<file path="config.mk">
export PLATFORM = asap7
export DESIGN_NAME = tone_env_pwm
export DESIGN_NICKNAME = d
export VERILOG_FILES = /design/src/rtl/synth_pkg.sv /design/src/rtl/adsr_env.sv /design/src/rtl/tone_env_pwm.sv
export SDC_FILE = /design/constraint.sdc
export NUM_CORES = 1
export LEC_CHECK = 0
export BUFFER_PORTS_ARGS = -buffer_cell BUFx4_ASAP7_75t_R
export CELL_PAD_IN_SITES_DETAIL_PLACEMENT = 0
export CELL_PAD_IN_SITES_GLOBAL_PLACEMENT = 1
export CORE_UTILIZATION = 49
export CORNER = TC
export DETAILED_ROUTE_END_ITERATION = 6
export GPL_TIMING_DRIVEN = 0
export PLACE_DENSITY = 0.86
export SYNTH_ARGS = -nofsm -noshare
export SYNTH_HDL_FRONTEND = slang
export SYNTH_HIERARCHICAL = 1
export SYNTH_MINIMUM_KEEP_SIZE = 0
export SYNTH_SLANG_ARGS = --single-unit
</file>
<file path="constraint.sdc">
# times in ps, capacitances in fF
create_clock -name clk -period 330 [get_ports clk]
set_clock_uncertainty 15 [all_clocks]
set_input_delay 16.5 -clock clk [delete_from_list [all_inputs] [get_ports clk]]
set_output_delay 16.5 -clock clk [all_outputs]
set_load 1 [all_outputs]
</file>
<file path="src/rtl/synth_pkg.sv">
// Shared types and constants for the tone/envelope/PWM voice.
package synth_pkg;

  // Envelope phase, encoded so IDLE is the all-zero reset value.
  typedef enum logic [2:0] {
    StIdle    = 3'd0,
    StAttack  = 3'd1,
    StDecay   = 3'd2,
    StSustain = 3'd3,
    StRelease = 3'd4
  } env_state_t;

  // Midscale of a pwm_w-bit PWM counter, i.e. the silence duty.
  function automatic int unsigned pwm_half(input int unsigned pwm_w);
    return 32'd1 << (pwm_w - 1);
  endfunction

  localparam int unsigned PWM_HALF = pwm_half(8);

endpackage

</file>
<file path="src/rtl/adsr_env.sv">
// ADSR envelope generator: tick prescaler, gate synchroniser, phase FSM and level register.
module adsr_env
  import synth_pkg::*;
#(
  parameter int unsigned ENV_W        = 8,
  parameter int unsigned TICK_DIV     = 1000,
  parameter int unsigned ATTACK_STEP  = 4,
  parameter int unsigned DECAY_STEP   = 1,
  parameter int unsigned SUSTAIN_LVL  = 160,
  parameter int unsigned RELEASE_STEP = 1
) (
  input  logic             clk,
  input  logic             rst,
  input  logic             gate,
  output logic [ENV_W-1:0] env_level,
  output logic             busy
);

  localparam int unsigned PrescW  = (TICK_DIV > 1) ? $clog2(TICK_DIV) : 1;
  localparam int unsigned EnvWide = ENV_W + 1;

  localparam logic [PrescW-1:0] PrescMax = PrescW'(TICK_DIV - 1);
  localparam logic [ENV_W:0]    FullLvl  = {1'b0, {ENV_W{1'b1}}};
  localparam logic [ENV_W:0]    AttStep  = EnvWide'(ATTACK_STEP);
  localparam logic [ENV_W:0]    DecStep  = EnvWide'(DECAY_STEP);
  localparam logic [ENV_W:0]    RelStep  = EnvWide'(RELEASE_STEP);
  localparam logic [ENV_W:0]    SusLvl   = EnvWide'(SUSTAIN_LVL);

  logic [PrescW-1:0] presc_q, presc_d;
  logic              env_tick;
  logic              sync1_q, sync2_q, gate_q;
  logic              gate_s, gate_rise;
  env_state_t        state_q, state_d;
  logic [ENV_W-1:0]  env_q, env_d;
  logic [ENV_W:0]    att_sum, dec_diff, rel_diff;

  assign gate_s = sync2_q;
  // IDLE and RELEASE are only ever entered with gate_s low, so a rising edge
  // is exactly "gate_s is high" in those phases.
  assign gate_rise = gate_s & ~gate_q;

  // Free-running envelope tick prescaler.
  always_comb begin
    env_tick = (presc_q == PrescMax);
    presc_d  = env_tick ? '0 : presc_q + 1'b1;
  end

  // Prescaler, gate synchroniser and edge-detect copy.
  always_ff @(posedge clk) begin
    if (!rst) begin
      presc_q <= '0;
      sync1_q <= 1'b0;
      sync2_q <= 1'b0;
      gate_q  <= 1'b0;
    end else begin
      presc_q <= presc_d;
      sync1_q <= gate;
      sync2_q <= sync1_q;
      gate_q  <= sync2_q;
    end
  end

  // Envelope phase and level registers.
  always_ff @(posedge clk) begin
    if (!rst) begin
      state_q <= StIdle;
      env_q   <= '0;
    end else begin
      state_q <= state_d;
      env_q   <= env_d;
    end
  end

  // Next phase and level; a gate-driven transition pre-empts the tick step.
  always_comb begin
    // One extra bit catches saturation on the way up and underflow on the way down.
    att_sum  = {1'b0, env_q} + AttStep;
    dec_diff = {1'b0, env_q} - DecStep;
    rel_diff = {1'b0, env_q} - RelStep;
    state_d  = state_q;
    env_d    = env_q;
    case (state_q)
      StIdle: begin
        if (gate_rise) state_d = StAttack;
      end
      StAttack: begin
        if (!gate_s) begin
          state_d = StRelease;
        end else if (env_tick) begin
          if (att_sum >= FullLvl) begin
            env_d   = FullLvl[ENV_W-1:0];
            state_d = StDecay;
          end else begin
            env_d = att_sum[ENV_W-1:0];
          end
        end
      end
      StDecay: begin
        if (!gate_s) begin
          state_d = StRelease;
        end else if (env_tick) begin
          if (dec_diff[ENV_W] || (dec_diff <= SusLvl)) begin
            env_d   = SusLvl[ENV_W-1:0];
            state_d = StSustain;
          end else begin
            env_d = dec_diff[ENV_W-1:0];
          end
        end
      end
      StSustain: begin
        if (!gate_s) state_d = StRelease;
      end
      StRelease: begin
        if (gate_rise) begin
          state_d = StAttack;
        end else if (env_tick) begin
          if (rel_diff[ENV_W] || (rel_diff == '0)) begin
            env_d   = '0;
            state_d = StIdle;
          end else begin
            env_d = rel_diff[ENV_W-1:0];
          end
        end
      end
      default: begin
        state_d = StIdle;
        env_d   = '0;
      end
    endcase
  end

  // Status outputs.
  always_comb begin
    busy      = (state_q != StIdle);
    env_level = env_q;
  end

endmodule

</file>
<file path="src/rtl/tone_env_pwm.sv">
// Tone voice: ADSR envelope scales the note square wave, rendered as single-bit PWM.
module tone_env_pwm
  import synth_pkg::*;
#(
  parameter int unsigned ENV_W        = 8,
  parameter int unsigned PWM_W        = 8,
  parameter int unsigned TICK_DIV     = 1000,
  parameter int unsigned ATTACK_STEP  = 4,
  parameter int unsigned DECAY_STEP   = 1,
  parameter int unsigned SUSTAIN_LVL  = 160,
  parameter int unsigned RELEASE_STEP = 1
) (
  input  logic             clk,
  input  logic             rst,
  input  logic             div_clk,
  input  logic             gate,
  output logic             pwm_out,
  output logic [ENV_W-1:0] env_level,
  output logic             busy
);

  localparam int unsigned      AmpShift = ENV_W - PWM_W + 1;
  localparam logic [PWM_W-1:0] Half     = PWM_W'(pwm_half(PWM_W));

  logic [ENV_W-1:0] env_shifted;
  logic [PWM_W-1:0] amp, next_duty;
  logic [PWM_W-1:0] pwm_cnt_q, pwm_cnt_d;
  logic [PWM_W-1:0] duty_q, duty_d;
  logic             pwm_out_q, pwm_out_d;

  adsr_env #(
    .ENV_W       (ENV_W),
    .TICK_DIV    (TICK_DIV),
    .ATTACK_STEP (ATTACK_STEP),
    .DECAY_STEP  (DECAY_STEP),
    .SUSTAIN_LVL (SUSTAIN_LVL),
    .RELEASE_STEP(RELEASE_STEP)
  ) u_adsr_env (
    .clk      (clk),
    .rst      (rst),
    .gate     (gate),
    .env_level(env_level),
    .busy     (busy)
  );

  // Signed sample around midscale; amp tops out one below HALF so duty never wraps.
  always_comb begin
    env_shifted = env_level >> AmpShift;
    amp         = env_shifted[PWM_W-1:0];
    next_duty   = div_clk ? (Half + amp) : (Half - amp);
  end

  // PWM next state; duty only updates at the period boundary to avoid glitches.
  always_comb begin
    pwm_cnt_d = pwm_cnt_q + 1'b1;
    duty_d    = (pwm_cnt_q == '1) ? next_duty : duty_q;
    pwm_out_d = (pwm_cnt_q < duty_q);
  end

  // PWM counter, latched duty and registered output.
  always_ff @(posedge clk) begin
    if (!rst) begin
      pwm_cnt_q <= '0;
      duty_q    <= Half;
      pwm_out_q <= 1'b0;
    end else begin
      pwm_cnt_q <= pwm_cnt_d;
      duty_q    <= duty_d;
      pwm_out_q <= pwm_out_d;
    end
  end

  assign pwm_out = pwm_out_q;

endmodule
</file>
# Yosys cells after proc, flatten, opt, wreduce, memory -nomap -nowiden
# Cells that the tools add are included.
word_totals:
  ff_bits: 41
  inputBits: 4
  out_inout_bits: 10
  word_cells: 74
op_classes:
  n_addsub: 6
  order_cmp: 3
  n_eq_ne: 20
  muxes: 23
  bitwise_logic: 4
  reduce_logical: 9
op_table:
  columns: ["op", "n"]
  rows:
  - ["8-bit 2-to-1 mux", 10]
  - ["3-bit 2-to-1 mux", 11]
  - ["8-bit case mux with 4 select lines", 1]
  - ["3-bit case mux with 5 select lines", 1]
  - ["2-bit by 1-bit inequality test with 1-bit output (second input constant)", 6]
  - ["10-bit by 1-bit adder with 10-bit output (second input constant)", 1]
  - ["10-bit equality test (second input constant)", 1]
  - ["8-bit by 3-bit adder with 9-bit output (second input constant)", 1]
  - ["9-bit by 8-bit greater-or-equal comparator with 1-bit output (second input constant)", 1]
  - ["9-bit by 8-bit less-or-equal comparator with 1-bit output (second input constant)", 1]
  - ["9-bit logical NOT", 1]
  - ["8-bit by 1-bit subtractor with 9-bit output (second input constant)", 1]
  - ["8-bit by 1-bit adder with 8-bit output (second input constant)", 1]
  - ["8-bit by 7-bit adder with 8-bit output (first input constant)", 1]
  - ["8-bit equality test (second input constant)", 1]
  - ["8-bit less-than comparator", 1]
  - ["8-bit AND reduction", 1]
  - ["8-bit by 7-bit subtractor with 8-bit output (first input constant)", 1]
  - ["7-bit AND reduction", 1]
  - ["3-bit by 2-bit equality test with 1-bit output (second input constant)", 2]
  - ["3-bit by 1-bit inequality test with 1-bit output (second input constant)", 2]
  - ["3-bit by 2-bit inequality test with 1-bit output (second input constant)", 2]
  - ["3-bit inequality test (second input constant)", 2]
  - ["2-bit inequality test (second input constant)", 2]
  - ["other kinds (8)", 12]

# Depth between registers and ports, before layout
# Gate-level depths: netlist (run 1).
depth:
  depth_word: 7
  ltp_mapped: 7
  ltp_nobuf: 6

# Cells and area by module
# The synthesis (run 1) kept the hierarchy.
modules_own_cells:
  columns: ["module", "instances", "cells_each", "area_per_inst_um2", "seq_area_each_um2"]
  rows:
  - ["adsr_env", 1, 188, 23.270, 6.998]
  - ["tone_env_pwm", 1, 102, 13.632, 4.957]

# Worst setup path after synthesis (run 1)
# Ideal clock, no wire load.
synth_path:
  path_type: "flip-flop to flip-flop"
  startpoint: "reg u_adsr_env.env_q[2], in the netlist u_adsr_env/env_level[2]"
  endpoint: "reg duty_q[6]"
  setup_time_ps: 6.8
  t_arrival_ps: 286.8
  t_required_ps: 308.2
  setup_slack_ps: 21.5
  path_stages_with_launch: 8
  path_buffers: 1
  synth_period_minus_slack_ps: 308.5
  path_cell_list: "DFFHQNx1 -> BUFx2 -> INVx1 -> OR4x1 -> OR3x1 -> NAND2x1 -> XNOR2x2 -> OA211x2"
synth_between:
  elab_chain_cells: 2
  elab_cells_between_ends: 3
  cone_classes: "add/sub (2); mux (1)"
synth_rtl:
  columns: ["element", "line", "text"]
  rows:
  - ["from (decl)", "adsr_env.sv:34", "logic [ENV_W-1:0] env_q, env_d;"]
  - ["from (signal assigned)", "adsr_env.sv:70", "env_q <= env_d;"]
  - ["8-bit by 7-bit subtractor with 8-bit output or 8-bit by 7-bit adder with 8-bit output (tied branches)", "tone_env_pwm.sv:50", "next_duty = div_clk ? (Half + amp) : (Half - amp);"]
  - ["8-bit 2-to-1 mux *", "tone_env_pwm.sv:50", null]
  - ["to (signal assigned)", "tone_env_pwm.sv:64", "duty_q <= Half;"]
  - ["to (signal assigned)", "tone_env_pwm.sv:68", "duty_q <= duty_d;"]
  - ["to (decl)", "tone_env_pwm.sv:28", "logic [PWM_W-1:0] duty_q, duty_d;"]
# Every way passes the cells marked *; elsewhere a longest branch is shown, timed or not.
# A chain may end at the register's enable or synchronous reset.

# Final worst setup path (run 1)
layout_path:
  startpoint: "reg u_adsr_env.presc_q[0]"
  endpoint: "reg u_adsr_env.env_q[6], in the netlist u_adsr_env/env_level[6]"
layout_between:
  elab_chain_cells: 3
  elab_cells_between_ends: 5
  cone_classes: "eq/ne (4); reduce/logical (1)"
layout_rtl:
  columns: ["element", "line", "text"]
  rows:
  - ["from (decl)", "adsr_env.sv:29", "logic [PrescW-1:0] presc_q, presc_d;"]
  - ["from (signal assigned)", "adsr_env.sv:56", "presc_q <= presc_d;"]
  - ["10-bit equality test *", "adsr_env.sv:44", "env_tick = (presc_q == PrescMax);"]
  - ["2-bit by 1-bit inequality test with 1-bit output (no source line)", null, null]
  - ["7-bit AND reduction (no source line) *", null, null]
# Marked as above.

==> results_tabular.tex, run 1 <==
\begin{tabular}{lr}
\hline
Metric & Value \\
\hline
\multicolumn{2}{l}{\textbf{Floorplanning}} \\
\quad Initial cell density of the core & 51.0\% \\
\quad Core outline area & 72.3 um2 \\
\quad Die boundary width & 10.7 um \\
\quad Row count & 31 \\
\quad Number of ports placed on the die boundary & 14 \\
\quad Area of the die & 114 um2 \\
\quad DIE HEIGHT & 10.7 um \\
\multicolumn{2}{l}{\textbf{Worst setup path}} \\
\quad Setup slack on the worst flop-to-flop path & 8 ps \\
\quad Type of the setup path with the least slack & flip-flop to flip-flop \\
\quad Setup crit end kind & flip-flop \\
\quad Max Fanout on Critical Path & 10 \\
\quad Data required, critical path & $\sim$360 ps \\
\quad Setup crit start kind & flip-flop \\
\quad CP Data Arrival Time & between 300 and 400 ps \\
\multicolumn{2}{l}{\textbf{STA}} \\
\quad Worst-Margin Slew & about 66 ps \\
\quad Worst hold margin & 3.93 ps \\
\quad Unrepaired setup endpoints after global routing & false \\
\quad Max-slew headroom at the worst pin & 79.4\% \\
\quad Final critical delay including setup and external delays & 322 ps \\
\quad Share of the cycle needed by the critical path after routing & approximately 97\% \\
\quad Post-route setup TNS & 0 ps \\
\quad Final count of negative-setup-slack endpoints & 0 \\
\quad Peak clock frequency supported by timing & approximately 3.1 GHz \\
\quad Number of failing hold endpoints at the final stage & 0 \\
\quad Number of slew-limit violations in the final report & 0 \\
\multicolumn{2}{l}{\textbf{Synth}} \\
\quad Leading cell types by count after synthesis & DFFHQNx1\_ASAP7\_75t\_R, NAND2x1\_ASAP7\_75t\_R, INVx1\_ASAP7\_75t\_R, AND3x1\_ASAP7\_75t\_R, AND2x2\_ASAP7\_75t\_R \\
\quad Library cell occupying the most area in the post-synthesis netlist & DFFHQNx1\_ASAP7\_75t\_R \\
\quad Top cells by area, synth & DFFHQNx1\_ASAP7\_75t\_R, NAND2x1\_ASAP7\_75t\_R, AND3x1\_ASAP7\_75t\_R \\
\quad Nets in the synthesized netlist & 294 \\
\quad Main flop type after synthesis & DFFHQNx1\_ASAP7\_75t\_R \\
\quad Post-Syn Instances & between 200 and 300 \\
\quad Top cell type's share of synthesized area & roughly a third \\
\quad Seq cells post-synth & $\sim$40 \\
\quad Mean cell area of the mapped netlist & $\sim$0.13 um2 \\
\quad Synth Warn \# & 33 \\
\quad Number of library cell types mapped by synthesis & 39 \\
\quad Async set-reset flop share out of synthesis & 0\% \\
\quad Leading cell type by number of instances after synthesis & DFFHQNx1\_ASAP7\_75t\_R \\
\quad Post-synthesis instance area & about 37 um2 \\
\quad Share of the yosys chip area belonging to registers & 32.4\% \\
\multicolumn{2}{l}{\textbf{Detailed routing}} \\
\quad Vias post-DR & 2554 \\
\quad Iteration-0 DRC Markers & 90 \\
\quad Detail-routed via count per cell & 6.72 \\
\quad DR DRC count & 0 \\
\quad Post-DRT Antenna Nets & 0 \\
\quad Routed WL per cell & approximately 1.7 um \\
\quad Routed Wire Length & 635 um \\
\quad Count of TritonRoute iterations in the first routing pass & 3 \\
\multicolumn{2}{l}{\textbf{Global routing}} \\
\quad Global router's overall resource usage & 7.29\% \\
\quad Pin count of the biggest net entering global routing & 14 \\
\quad Global-route wire length before repair & 1.07 mm \\
\quad Overall overflow remaining after global route & 0 \\
\quad Vias in the first global route & around 2400 \\
\multicolumn{2}{l}{\textbf{Clock network}} \\
\quad Total CTS buffers & 5 \\
\quad Clock latency on the worst-skew pair & 57 ps \\
\quad Maximum level of the CTS H-tree & 2 \\
\quad Clock Pin Slew Worst Setup and Hold Paths & 42 ps \\
\quad Count of clock tree sinks & slightly above 40 \\
\quad Cell chosen for the clock root & BUFx2\_ASAP7\_75t\_R \\
\quad Maximum count of clock buffers along a single path & 2 \\
\quad Clock tree from TritonCTS & done \\
\quad Quantity of gates resized following cts & 0 \\
\multicolumn{2}{l}{\textbf{Placement}} \\
\quad Post-Place Cells & 365 \\
\quad DP Wirelength & around 450 um \\
\quad Global placer's final weighted congestion & 0.524 \\
\quad Number of port buffers & 13 \\
\multicolumn{2}{l}{\textbf{Power}} \\
\quad Power per unit of standard cell area & 7210 nW/um2 \\
\quad Pleak & 43.2 nW \\
\quad Overall power & 0.000297 W \\
\quad Worst voltage drop across the vdd grid & $\sim$2.1 mV \\
\multicolumn{2}{l}{\textbf{Finish}} \\
\quad Total Nets Final & 321 \\
\quad Growth of design area from synthesis to finish & 11.9\% \\
\quad Final non-filler cell total & 380 \\
\quad Inserted Diodes & 0 \\
\quad Share of cells above drive strength 1 & 37.4\% \\
\multicolumn{2}{l}{\textbf{Worst hold path}} \\
\quad Type of the tightest min-delay check & input port to flip-flop \\
\multicolumn{2}{l}{\textbf{Run status}} \\
\quad Outcome & completed \\
\multicolumn{2}{l}{\textbf{Run}} \\
\quad Number of max-capacitance violations reported & 0 \\
\hline
\end{tabular}
-- layer usage --
layer / track usage, % / routed length (um)
M2: 16.4 / 259
M4: 1.62 / 30
M7: 0 / 0
M3: 15.0 / 326
M5: 2.40 / 19
M6: 0 / 0
-- kinds of logic (layout without fill, tap and decap cells) --
kind of cell	Yosys count	count (layout)	share of synthesized area (%)
AND/OR/NAND/NOR	124	124	31.4
adder cells (fa/ha/maj)	2	2	0.711
XOR/XNOR	17	17	7.39
buffers and inverters	42	70	7.11
flip-flops	41	41	32.4
AO/OA/AOI/OAI	64	64	21.0
-- through the flow --
| step | worst slack, ps | util (%) | cell area (um2) |
|---|---|---|---|
| 3_3_place_gp | 9.05 | 55.4 | 40.0 |
| 3_5_place_dp | 7.55 | 55.4 | 40.0 |
| 2_1_floorplan | 21.5 | - | 36.9 |
| 4_1_cts | 5.51 | 57.0 | 41.2 |
| 6_report | 8.50 | 57.1 | 41.3 |
| 5_1_grt | 0.689 | 57.1 | 41.3 |
-- cell usage in the layout (no fill, tap or decap), types with 2 or more instances in the layout --
cell type,instances
AND4x1_ASAP7_75t_R,4
DFFHQNx1_ASAP7_75t_R,41
AO221x2_ASAP7_75t_R,3
INVx3_ASAP7_75t_R,2
BUFx3_ASAP7_75t_R,2
OAI21x1_ASAP7_75t_R,9
AO22x1_ASAP7_75t_R,3
NOR2x1_ASAP7_75t_R,6
INVx1_ASAP7_75t_R,27
BUFx6f_ASAP7_75t_R,2
OA211x2_ASAP7_75t_R,12
AND3x1_ASAP7_75t_R,24
NAND2x1_ASAP7_75t_R,35
AO32x1_ASAP7_75t_R,2
XOR2x2_ASAP7_75t_R,8
OR2x2_ASAP7_75t_R,9
AND2x2_ASAP7_75t_R,16
OA21x2_ASAP7_75t_R,9
OR3x1_ASAP7_75t_R,12
MAJx2_ASAP7_75t_R,2
OR4x1_ASAP7_75t_R,11
BUFx2_ASAP7_75t_R,22
BUFx4_ASAP7_75t_R,13
AO21x2_ASAP7_75t_R,2
NOR3x1_ASAP7_75t_R,2
AO21x1_ASAP7_75t_R,11
AO221x1_ASAP7_75t_R,4
XNOR2x2_ASAP7_75t_R,9
AOI21x1_ASAP7_75t_R,3
-- worst max-delay path: stages (launching register included) --
cell and delay [ps]:
DFFHQNx1_ASAP7_75t_R 75, OR3x1_ASAP7_75t_R 44, OR4x1_ASAP7_75t_R 46, AO221x2_ASAP7_75t_R 48, BUFx6f_ASAP7_75t_R 29, NOR2x1_ASAP7_75t_R 19
AO221x1_ASAP7_75t_R 31
-- state kept, by name, summed over array words and instances (netlist names) --
signal / flops
u_adsr_env/presc_q: 10
duty_q: 8
pwm_cnt_q: 8
u_adsr_env/env_level: 8
u_adsr_env/state_q: 3
pwm_out: 1
u_adsr_env/gate_q: 1
u_adsr_env/gate_s: 1
u_adsr_env/sync1_q: 1
-- power by group --
group          total [W]  internal (W)  switching [W]
Clock          0.0000829     0.0000307      0.0000521
Sequential      0.000156      0.000152     0.00000396
Combinational  0.0000588     0.0000271      0.0000317
-- final cells by class --
class | instances | area (um2)
tap | 62 | 1.81
sequential | 41 | 12.0
clock buffer | 6 | 0.569
buffer | 15 | 1.44
clock inverter | 2 | 0.146
fill | 400 | 31.0
multi-input combinational | 207 | 22.3
timing repair buffer | 20 | 1.85
inverter | 27 | 1.18
-- timing repair --
| action | in CTS | in global routing |
|---|---|---|
| endpoints found under the setup margin | 0 | 1 |
| hold endpoints to repair | 10 | 0 |
| setup buffers | 0 | 1 |
| hold buffers | 6 | 0 |
-- path summary, 6_finish.rpt --
check | start | to | cells past startpoint
setup / recovery | u_adsr_env/presc_q[0]$_SDFF_PP0_ | u_adsr_env/env_level[6]$_SDFFE_PN0P_ | 6
hold / removal | rst | u_adsr_env/gate_s$_SDFF_PN0_ | 4
setup reg to reg | u_adsr_env/presc_q[0]$_SDFF_PP0_ | u_adsr_env/env_level[6]$_SDFFE_PN0P_ | 6
hold reg to reg | u_adsr_env/sync1_q$_SDFF_PN0_ | u_adsr_env/gate_s$_SDFF_PN0_ | 1
Note: power is estimated with default switching activity, not from simulation.
==> run 2, diff against run 1 <==
--- a/config.mk
+++ b/config.mk
@@ -13,6 +13,7 @@
 export DETAILED_ROUTE_END_ITERATION = 6
 export GPL_TIMING_DRIVEN = 0
 export PLACE_DENSITY = 0.86
+export SETUP_SLACK_MARGIN = 40.0
 export SYNTH_ARGS = -nofsm -noshare
 export SYNTH_HDL_FRONTEND = slang
 export SYNTH_HIERARCHICAL = 1
==> results_tabular.tex, run 2 (synthesis gave the netlist of run 1 again) <==
\begin{tabular}{lr}
\hline
Metric & Value \\
\hline
\multicolumn{2}{l}{\textbf{Run status}} \\
\quad Outcome & completed \\
\multicolumn{2}{l}{\textbf{Worst setup path}} \\
\quad Reg2Reg Capture Point & u\_adsr\_env/state\_q[1]\$\_SDFFE\_PN0P\_ \\
\quad Endpoint of the most critical setup path & u\_adsr\_env/state\_q[1]\$\_SDFFE\_PN0P\_ \\
\quad Setup slack on the worst flop-to-flop path & 34 ps \\
\quad Crit path from & u\_adsr\_env/env\_level[5]\$\_SDFFE\_PN0P\_ \\
\quad Type of the setup path with the least slack & flip-flop to flip-flop \\
\quad Max Fanout on Critical Path & 4 \\
\quad CP Data Arrival Time & 321 ps \\
\quad Setup crit end kind & flip-flop \\
\quad RR Startpoint & u\_adsr\_env/env\_level[5]\$\_SDFFE\_PN0P\_ \\
\quad Worst-case reg-to-reg path depth & 6 \\
\quad Setup crit start kind & flip-flop \\
\quad Data required, critical path & approximately 360 ps \\
\multicolumn{2}{l}{\textbf{Detailed routing}} \\
\quad Iteration-0 DRC Markers & 72 \\
\quad Routed Wire Length & about 700 um \\
\quad DR DRC count & 0 \\
\quad Routed WL per cell & 1.66 um \\
\quad Post-DRT Antenna Nets & 0 \\
\quad Detail-routed via count per cell & 6.71 \\
\quad Vias post-DR & 2800 \\
\quad Count of TritonRoute iterations in the first routing pass & 4 \\
\multicolumn{2}{l}{\textbf{STA}} \\
\quad Number of failing hold endpoints at the final stage & 0 \\
\quad Number of slew-limit violations in the final report & 0 \\
\quad Share of the cycle needed by the critical path after routing & 89.7\% \\
\quad Max-slew headroom at the worst pin & 79.7\% \\
\quad Post-route setup TNS & 0 ps \\
\quad Final critical delay including setup and external delays & 296 ps \\
\quad Final count of negative-setup-slack endpoints & 0 \\
\quad Peak clock frequency supported by timing & $\sim$3.4 GHz \\
\quad Unrepaired setup endpoints after global routing & true \\
\quad Worst-Margin Slew & 64.9 ps \\
\multicolumn{2}{l}{\textbf{Floorplanning}} \\
\quad Initial cell density of the core & 51.0\% \\
\quad Row count & 31 \\
\quad Die boundary width & 10.7 um \\
\quad Area of the die & 114 um2 \\
\quad DIE HEIGHT & 10.7 um \\
\quad Core outline area & slightly above 70 um2 \\
\quad Number of ports placed on the die boundary & 14 \\
\multicolumn{2}{l}{\textbf{Global routing}} \\
\quad Overall overflow remaining after global route & 0 \\
\quad Pin count of the biggest net entering global routing & 14 \\
\quad Vias in the first global route & 2567 \\
\quad Global-route wire length before repair & approximately 1.1 mm \\
\quad Global router's overall resource usage & under 10\% \\
\multicolumn{2}{l}{\textbf{Worst hold path}} \\
\quad Type of the tightest min-delay check & input port to flip-flop \\
\quad Hold Path Depth & 4 \\
\multicolumn{2}{l}{\textbf{Power}} \\
\quad Power per unit of standard cell area & around 6500 nW/um2 \\
\quad Worst voltage drop across the vdd grid & 1.67 mV \\
\quad Internal portion of total power & 0.000207 W \\
\quad Clock power frac & approximately a quarter \\
\quad Sequential share of power & 52.7\% \\
\quad Portion of total power attributed to combinational logic & $\sim$22\% \\
\quad Net switching power & 0.0000854 W \\
\quad Switch share & between 20\% and 30\% \\
\quad Pleak & approximately 52 nW \\
\multicolumn{2}{l}{\textbf{Run}} \\
\quad Number of max-capacitance violations reported & 0 \\
\multicolumn{2}{l}{\textbf{Finish}} \\
\quad Total Nets Final & 358 \\
\quad Register with the most flip-flops & u\_adsr\_env/presc\_q \\
\quad Final non-filler cell total & 417 \\
\quad Inserted Diodes & 0 \\
\quad Leading cell types in the layout, fill and taps excluded & DFFHQNx1\_ASAP7\_75t\_R, BUFx3\_ASAP7\_75t\_R, NAND2x1\_ASAP7\_75t\_R \\
\quad Growth of design area from synthesis to finish & 21.9\% \\
\quad Most common cell after layout, fill and taps aside & DFFHQNx1\_ASAP7\_75t\_R \\
\quad Share of cells above drive strength 1 & a little under half \\
\quad Flip-flop count of the largest register after layout & 10 \\
\multicolumn{2}{l}{\textbf{Placement}} \\
\quad Number of port buffers & 13 \\
\quad Global placer's final weighted congestion & $\sim$0.52 \\
\quad Post-Place Cells & 365 \\
\quad DP Wirelength & 457 um \\
\multicolumn{2}{l}{\textbf{Clock network}} \\
\quad Maximum count of clock buffers along a single path & 2 \\
\quad Clock tree from TritonCTS & done \\
\quad Clock Pin Slew Worst Setup and Hold Paths & 38 ps \\
\quad Cell chosen for the clock root & BUFx2\_ASAP7\_75t\_R \\
\quad Count of clock tree sinks & 41 \\
\quad Clock latency on the worst-skew pair & 54 ps \\
\quad Total CTS buffers & 5 \\
\quad Maximum level of the CTS H-tree & 2 \\
\hline
\end{tabular}
run 2: per-layer routing:
| metal | up-vias | wire length (um) | track usage, % |
|---|---|---|---|
| M7 | - | 0 | 0 |
| M6 | 0 | 0 | 0 |
| M5 | 0 | 16 | 2.03 |
| M4 | 15 | 46 | 2.09 |
| M3 | 118 | 369 | 16.7 |
| M2 | 1524 | 262 | 16.1 |
| M1 | 1143 | - | - |
run 2: what timing repair did:
item | CTS | global route
setup buffers | 22 | 15
hold endpoints to repair | 10 | 0
gates resized for setup | 11 | 2
setup endpoints to repair | 20 | 15
pin swaps | 8 | 18
cloned | 1 | 1
hold buffers | 5 | 0
run 2: cell type report:
class                   instances  area, um2
plain buffers                  15       1.68
inverters                      27       1.24
fillers                       405       27.3
well taps                      62       1.81
repair buffers                 57       5.23
clock inverters                 1     0.0729
multi-input cells             207       22.5
flip-flops and latches         41       12.0
clock buffers                   7      0.554
run 2: worst max-delay path: stages (launching register included):
cell                  delay, ps
DFFHQNx1_ASAP7_75t_R         60
BUFx6f_ASAP7_75t_R           23
OR4x1_ASAP7_75t_R            44
OR4x1_ASAP7_75t_R            40
AO32x1_ASAP7_75t_R           44
OR4x1_ASAP7_75t_R            45
OAI21x1_ASAP7_75t_R          10
run 2: worst min-delay path by stage:
stage / from / end / slack (ps)
floorplan: rst / pwm_out$_SDFF_PN0_ / 7
global placement: gate / u_adsr_env/sync1_q$_SDFF_PN0_ / 32
detailed placement: gate / u_adsr_env/sync1_q$_SDFF_PN0_ / 32
CTS: rst / pwm_out$_SDFF_PN0_ / 1
global route: rst / pwm_out$_SDFF_PN0_ / 0.4
finish: rst / pwm_out$_SDFF_PN0_ / 3
run 2: stage by stage:
step | hold slack [ps] | instance area [um2] | total power, W | utilization, % | setup slack, ps
6_report | 3.04 | 45.0 | 0.000293 | 62.2 | 34.1
5_1_grt | 0.416 | 45.0 | 0.000301 | 62.2 | 29.1
4_1_cts | 1.02 | 43.5 | 0.000294 | 60.1 | 35.3
3_5_place_dp | 32.2 | 40.2 | 0.000220 | 55.6 | 17.0
3_3_place_gp | 32.1 | 40.2 | 0.000220 | 55.6 | 18.8
2_1_floorplan | 6.90 | 37.0 | 0.000210 | - | 30.7
run 2: power groups by stage:
stage	Sequential (W)	Combinational [W]	Clock (W)
floorplan	0.000162	0.0000475	0
global placement	0.000163	0.0000574	0
detailed placement	0.000163	0.0000573	0
CTS	0.000154	0.0000640	0.0000755
global route	0.000154	0.0000673	0.0000797
finish	0.000154	0.0000645	0.0000739
==> run 3, diff against run 2 <==
--- a/config.mk
+++ b/config.mk
@@ -5,6 +5,7 @@
 export SDC_FILE = /design/constraint.sdc
 export NUM_CORES = 1
 export LEC_CHECK = 0
+export ABC_AREA = 1
 export BUFFER_PORTS_ARGS = -buffer_cell BUFx4_ASAP7_75t_R
 export CELL_PAD_IN_SITES_DETAIL_PLACEMENT = 0
 export CELL_PAD_IN_SITES_GLOBAL_PLACEMENT = 1
@@ -12,7 +13,7 @@
 export CORNER = TC
 export DETAILED_ROUTE_END_ITERATION = 6
 export GPL_TIMING_DRIVEN = 0
-export PLACE_DENSITY = 0.86
+export PLACE_DENSITY = 0.87
 export SETUP_SLACK_MARGIN = 40.0
 export SYNTH_ARGS = -nofsm -noshare
 export SYNTH_HDL_FRONTEND = slang
==> constraint.sdc (replaced) <==
# times in ps, capacitances in fF
create_clock -name clk -period 278 [get_ports clk]
set_clock_uncertainty 15 [all_clocks]
set_input_delay 13.9 -clock clk [delete_from_list [all_inputs] [get_ports clk]]
set_output_delay 13.9 -clock clk [all_outputs]
set_load 1 [all_outputs]
==> results_tabular.tex, run 3 <==
\begin{tabular}{lr}
\hline
Metric & Value \\
\hline
\multicolumn{2}{l}{\textbf{Floorplanning}} \\
\quad Row count & 34 \\
\quad Core outline area & 86.3 um2 \\
\quad Area of the die & around 130 um2 \\
\quad DIE HEIGHT & approximately 11 um \\
\quad Initial cell density of the core & 50.5\% \\
\quad Die boundary width & between 10 and 15 um \\
\quad Number of ports placed on the die boundary & 14 \\
\multicolumn{2}{l}{\textbf{Worst setup path}} \\
\quad CP Data Arrival Time & between 300 and 400 ps \\
\quad Type of the setup path with the least slack & flip-flop to flip-flop \\
\quad Max Fanout on Critical Path & 6 \\
\quad Slowest Stage Delay on Critical Path & 61 ps \\
\quad Most common cell on crit path & AOI21x1\_ASAP7\_75t\_R \\
\quad Data required, critical path & 302 ps \\
\quad Setup crit start kind & flip-flop \\
\quad Setup crit end kind & flip-flop \\
\quad Slowest cell on crit path & DFFHQNx1\_ASAP7\_75t\_R \\
\quad List of cells traversed by the critical path & BUFx6f -> NAND2x2 -> NOR2x2 -> NAND2x2 -> INVx3 -> NOR2x2 -> NAND2x1 -> AOI21x1 -> AOI21x1 -> INVx3 -> NAND3x1 -> AOI21x1 \\
\multicolumn{2}{l}{\textbf{Synth}} \\
\quad Leading cell types by count after synthesis & NOR2x1\_ASAP7\_75t\_R, INVx1\_ASAP7\_75t\_R, DFFHQNx1\_ASAP7\_75t\_R, NAND2x1\_ASAP7\_75t\_R, OAI21x1\_ASAP7\_75t\_R \\
\quad Number of library cell types mapped by synthesis & 34 \\
\quad Seq cells post-synth & 41 \\
\quad Async set-reset flop share out of synthesis & 0\% \\
\quad Main flop type after synthesis & DFFHQNx1\_ASAP7\_75t\_R \\
\quad Library cell occupying the most area in the post-synthesis netlist & DFFHQNx1\_ASAP7\_75t\_R \\
\quad Synth Warn \# & 33 \\
\quad Post-synthesis instance area & 43.6 um2 \\
\quad Nets in the synthesized netlist & 363 \\
\quad Top cell type's share of synthesized area & 27.4\% \\
\quad Leading cell type by number of instances after synthesis & NOR2x1\_ASAP7\_75t\_R \\
\quad Mean cell area of the mapped netlist & 0.121 um2 \\
\quad Post-Syn Instances & 359 \\
\quad Top cells by area, synth & DFFHQNx1\_ASAP7\_75t\_R, NOR2x1\_ASAP7\_75t\_R, NAND2x1\_ASAP7\_75t\_R \\
\quad Share of the yosys chip area belonging to registers & 27.4\% \\
\multicolumn{2}{l}{\textbf{STA}} \\
\quad Unrepaired setup endpoints after global routing & true \\
\quad Final count of negative-setup-slack endpoints & 11 \\
\quad Number of failing hold endpoints at the final stage & 0 \\
\quad Worst-Margin Slew & 73.6 ps \\
\quad Peak clock frequency supported by timing & 3.30 GHz \\
\quad PnR worst setup slack & -25.0 ps \\
\quad Final critical delay including setup and external delays & $\sim$300 ps \\
\quad Share of the cycle needed by the critical path after routing & 109\% \\
\quad Number of slew-limit violations in the final report & 0 \\
\quad Post-route setup TNS & -199 ps \\
\quad Max-slew headroom at the worst pin & between 70\% and 80\% \\
\multicolumn{2}{l}{\textbf{Global routing}} \\
\quad Vias in the first global route & 2889 \\
\quad Overall overflow remaining after global route & 0 \\
\quad Global-route wire length before repair & $\sim$1.3 mm \\
\quad Global router's overall resource usage & around 7\% \\
\quad Pin count of the biggest net entering global routing & 14 \\
\multicolumn{2}{l}{\textbf{Placement}} \\
\quad DP Wirelength & roughly 530 um \\
\quad Post-Place Cells & 440 \\
\quad Post-DP Area & 47.3 um2 \\
\quad Minimum setup slack after placement & -44.5 ps \\
\quad Number of port buffers & 13 \\
\quad Global placer's final weighted congestion & 0.532 \\
\multicolumn{2}{l}{\textbf{Finish}} \\
\quad Total Nets Final & $\sim$440 \\
\quad Most common cell after layout, fill and taps aside & BUFx3\_ASAP7\_75t\_R \\
\quad Leading cell types in the layout, fill and taps excluded & BUFx3\_ASAP7\_75t\_R, NOR2x1\_ASAP7\_75t\_R, DFFHQNx1\_ASAP7\_75t\_R \\
\quad Post-layout utilization of the core & 64.3\% \\
\quad Register with the most flip-flops & u\_adsr\_env/presc\_q \\
\quad Final std cell area, no fill & 55.5 um2 \\
\quad Final non-filler cell total & 509 \\
\quad Inserted Diodes & 0 \\
\quad Share of cells above drive strength 1 & 46.9\% \\
\quad Growth of design area from synthesis to finish & 27.3\% \\
\quad Flip-flop count of the largest register after layout & 10 \\
\multicolumn{2}{l}{\textbf{Clock network}} \\
\quad Clock Pin Slew Worst Setup and Hold Paths & 39 ps \\
\quad Total CTS buffers & 5 \\
\quad Count of clock tree sinks & 41 \\
\quad Clock tree from TritonCTS & done \\
\quad Cell chosen for the clock root & BUFx2\_ASAP7\_75t\_R \\
\quad Clock latency on the worst-skew pair & around 56 ps \\
\quad Maximum count of clock buffers along a single path & 2 \\
\quad Maximum level of the CTS H-tree & 2 \\
\multicolumn{2}{l}{\textbf{Detailed routing}} \\
\quad Detail-routed via count per cell & 6.00 \\
\quad Count of TritonRoute iterations in the first routing pass & 3 \\
\quad Post-DRT Antenna Nets & 0 \\
\quad Vias post-DR & 3056 \\
\quad Routed WL per cell & 1.47 um \\
\quad DR DRC count & 0 \\
\quad Routed Wire Length & between 700 and 800 um \\
\quad Iteration-0 DRC Markers & 32 \\
\multicolumn{2}{l}{\textbf{Power}} \\
\quad Pleak & between 60 and 70 nW \\
\quad Power per unit of standard cell area & about 8500 nW/um2 \\
\quad Worst voltage drop across the vdd grid & 3.02 mV \\
\multicolumn{2}{l}{\textbf{Run status}} \\
\quad Violated checks & negative setup slack \\
\quad Outcome & finished, violations left \\
\multicolumn{2}{l}{\textbf{Run}} \\
\quad Number of max-capacitance violations reported & 0 \\
\multicolumn{2}{l}{\textbf{Worst hold path}} \\
\quad Type of the tightest min-delay check & input port to flip-flop \\
\hline
\end{tabular}
[run 3: cell types whose count changed in the layout (fill, tap and decap cells not counted), moves of 10 or more]
cell,previous run,this run
AND3x1_ASAP7_75t_R,24,12
AOI21x1_ASAP7_75t_R,3,24
INVx1_ASAP7_75t_R,23,33
INVx2_ASAP7_75t_R,4,15
NOR2x1_ASAP7_75t_R,5,42
NOR2x2_ASAP7_75t_R,1,15
OA211x2_ASAP7_75t_R,12,1
OAI21x1_ASAP7_75t_R,9,25
OR4x1_ASAP7_75t_R,11,1
[run 3: worst max-delay path, delay by kind of cell, from the launching register on]
kind | cells | cell delay [ps]
AND/OR/NAND/NOR | 6 | 95
flip-flops | 1 | 61
AO/OA/AOI/OAI | 3 | 61
buffers and inverters | 3 | 53
[run 3: cells by family after synthesis]
| kind of cell | Yosys count | share of synthesized area (%) |
|---|---|---|
| flops | 41 | 27.4 |
| buf+inv | 66 | 8.40 |
| fa+ha+maj | 3 | 0.903 |
| xor+xnor | 15 | 5.52 |
| compound gates | 84 | 21.4 |
| simple gates | 150 | 36.4 |
[run 3: what timing repair did]
action                     CTS  global route
cloned                       1             0
gates resized for setup     24            14
hold endpoints to repair    11             0
setup endpoints to repair   31            34
setup buffers               42            11
pin swaps                   34            23
hold buffers                 7             0
[run 3: area by class of cell]
class                           instances  area, um2
Sequential cell                        41       12.0
Fill cell                             447       30.8
Multi-Input combinational cell        252       29.5
Buffer                                  9       1.02
Tap cell                               68       1.98
Timing Repair Buffer                   74       7.00
Inverter                               57       3.02
Clock buffer                            8      0.991
[run 3: where the power goes]
part	leakage (nW)	internal, W	total, W	switching, W
Combinational	52.4	0.0000721	0.000163	0.0000907
Sequential	9.19	0.000182	0.000188	0.00000656
Clock	1.26	0.0000639	0.000123	0.0000591
[run 3: layer usage]
layer	wire length, um	track usage (%)	part of all wire (%)
M7	0	0	0
M6	0	0	0
M5	10	1.52	1.3
M4	34	1.62	4.5
M3	386	14.9	52
M2	316	16.8	42
[run 3: per-stage QoR]
stage,hold slack (ps),total power (W)
finish,16.5,0.000474
global route,11.5,0.000490
CTS,12.6,0.000466
detailed placement,29.7,0.000317
global placement,29.5,0.000316
floorplan,-0.639,0.000300
[run 3: path summary, 6_finish.rpt]
kind / from / end / slack (ps) / cells after the start
worst min-delay path: gate / u_adsr_env/sync1_q$_SDFF_PN0_ / 16 / 5
worst min register to register: u_adsr_env/sync1_q$_SDFF_PN0_ / u_adsr_env/gate_s$_SDFF_PN0_ / 36 / 1
worst max-delay path: u_adsr_env/env_level[0]$_SDFFE_PN0P_ / u_adsr_env/state_q[2]$_SDFFE_PN0P_ / -25 / 12
worst max register to register: u_adsr_env/env_level[0]$_SDFFE_PN0P_ / u_adsr_env/state_q[2]$_SDFFE_PN0P_ / -25 / 12
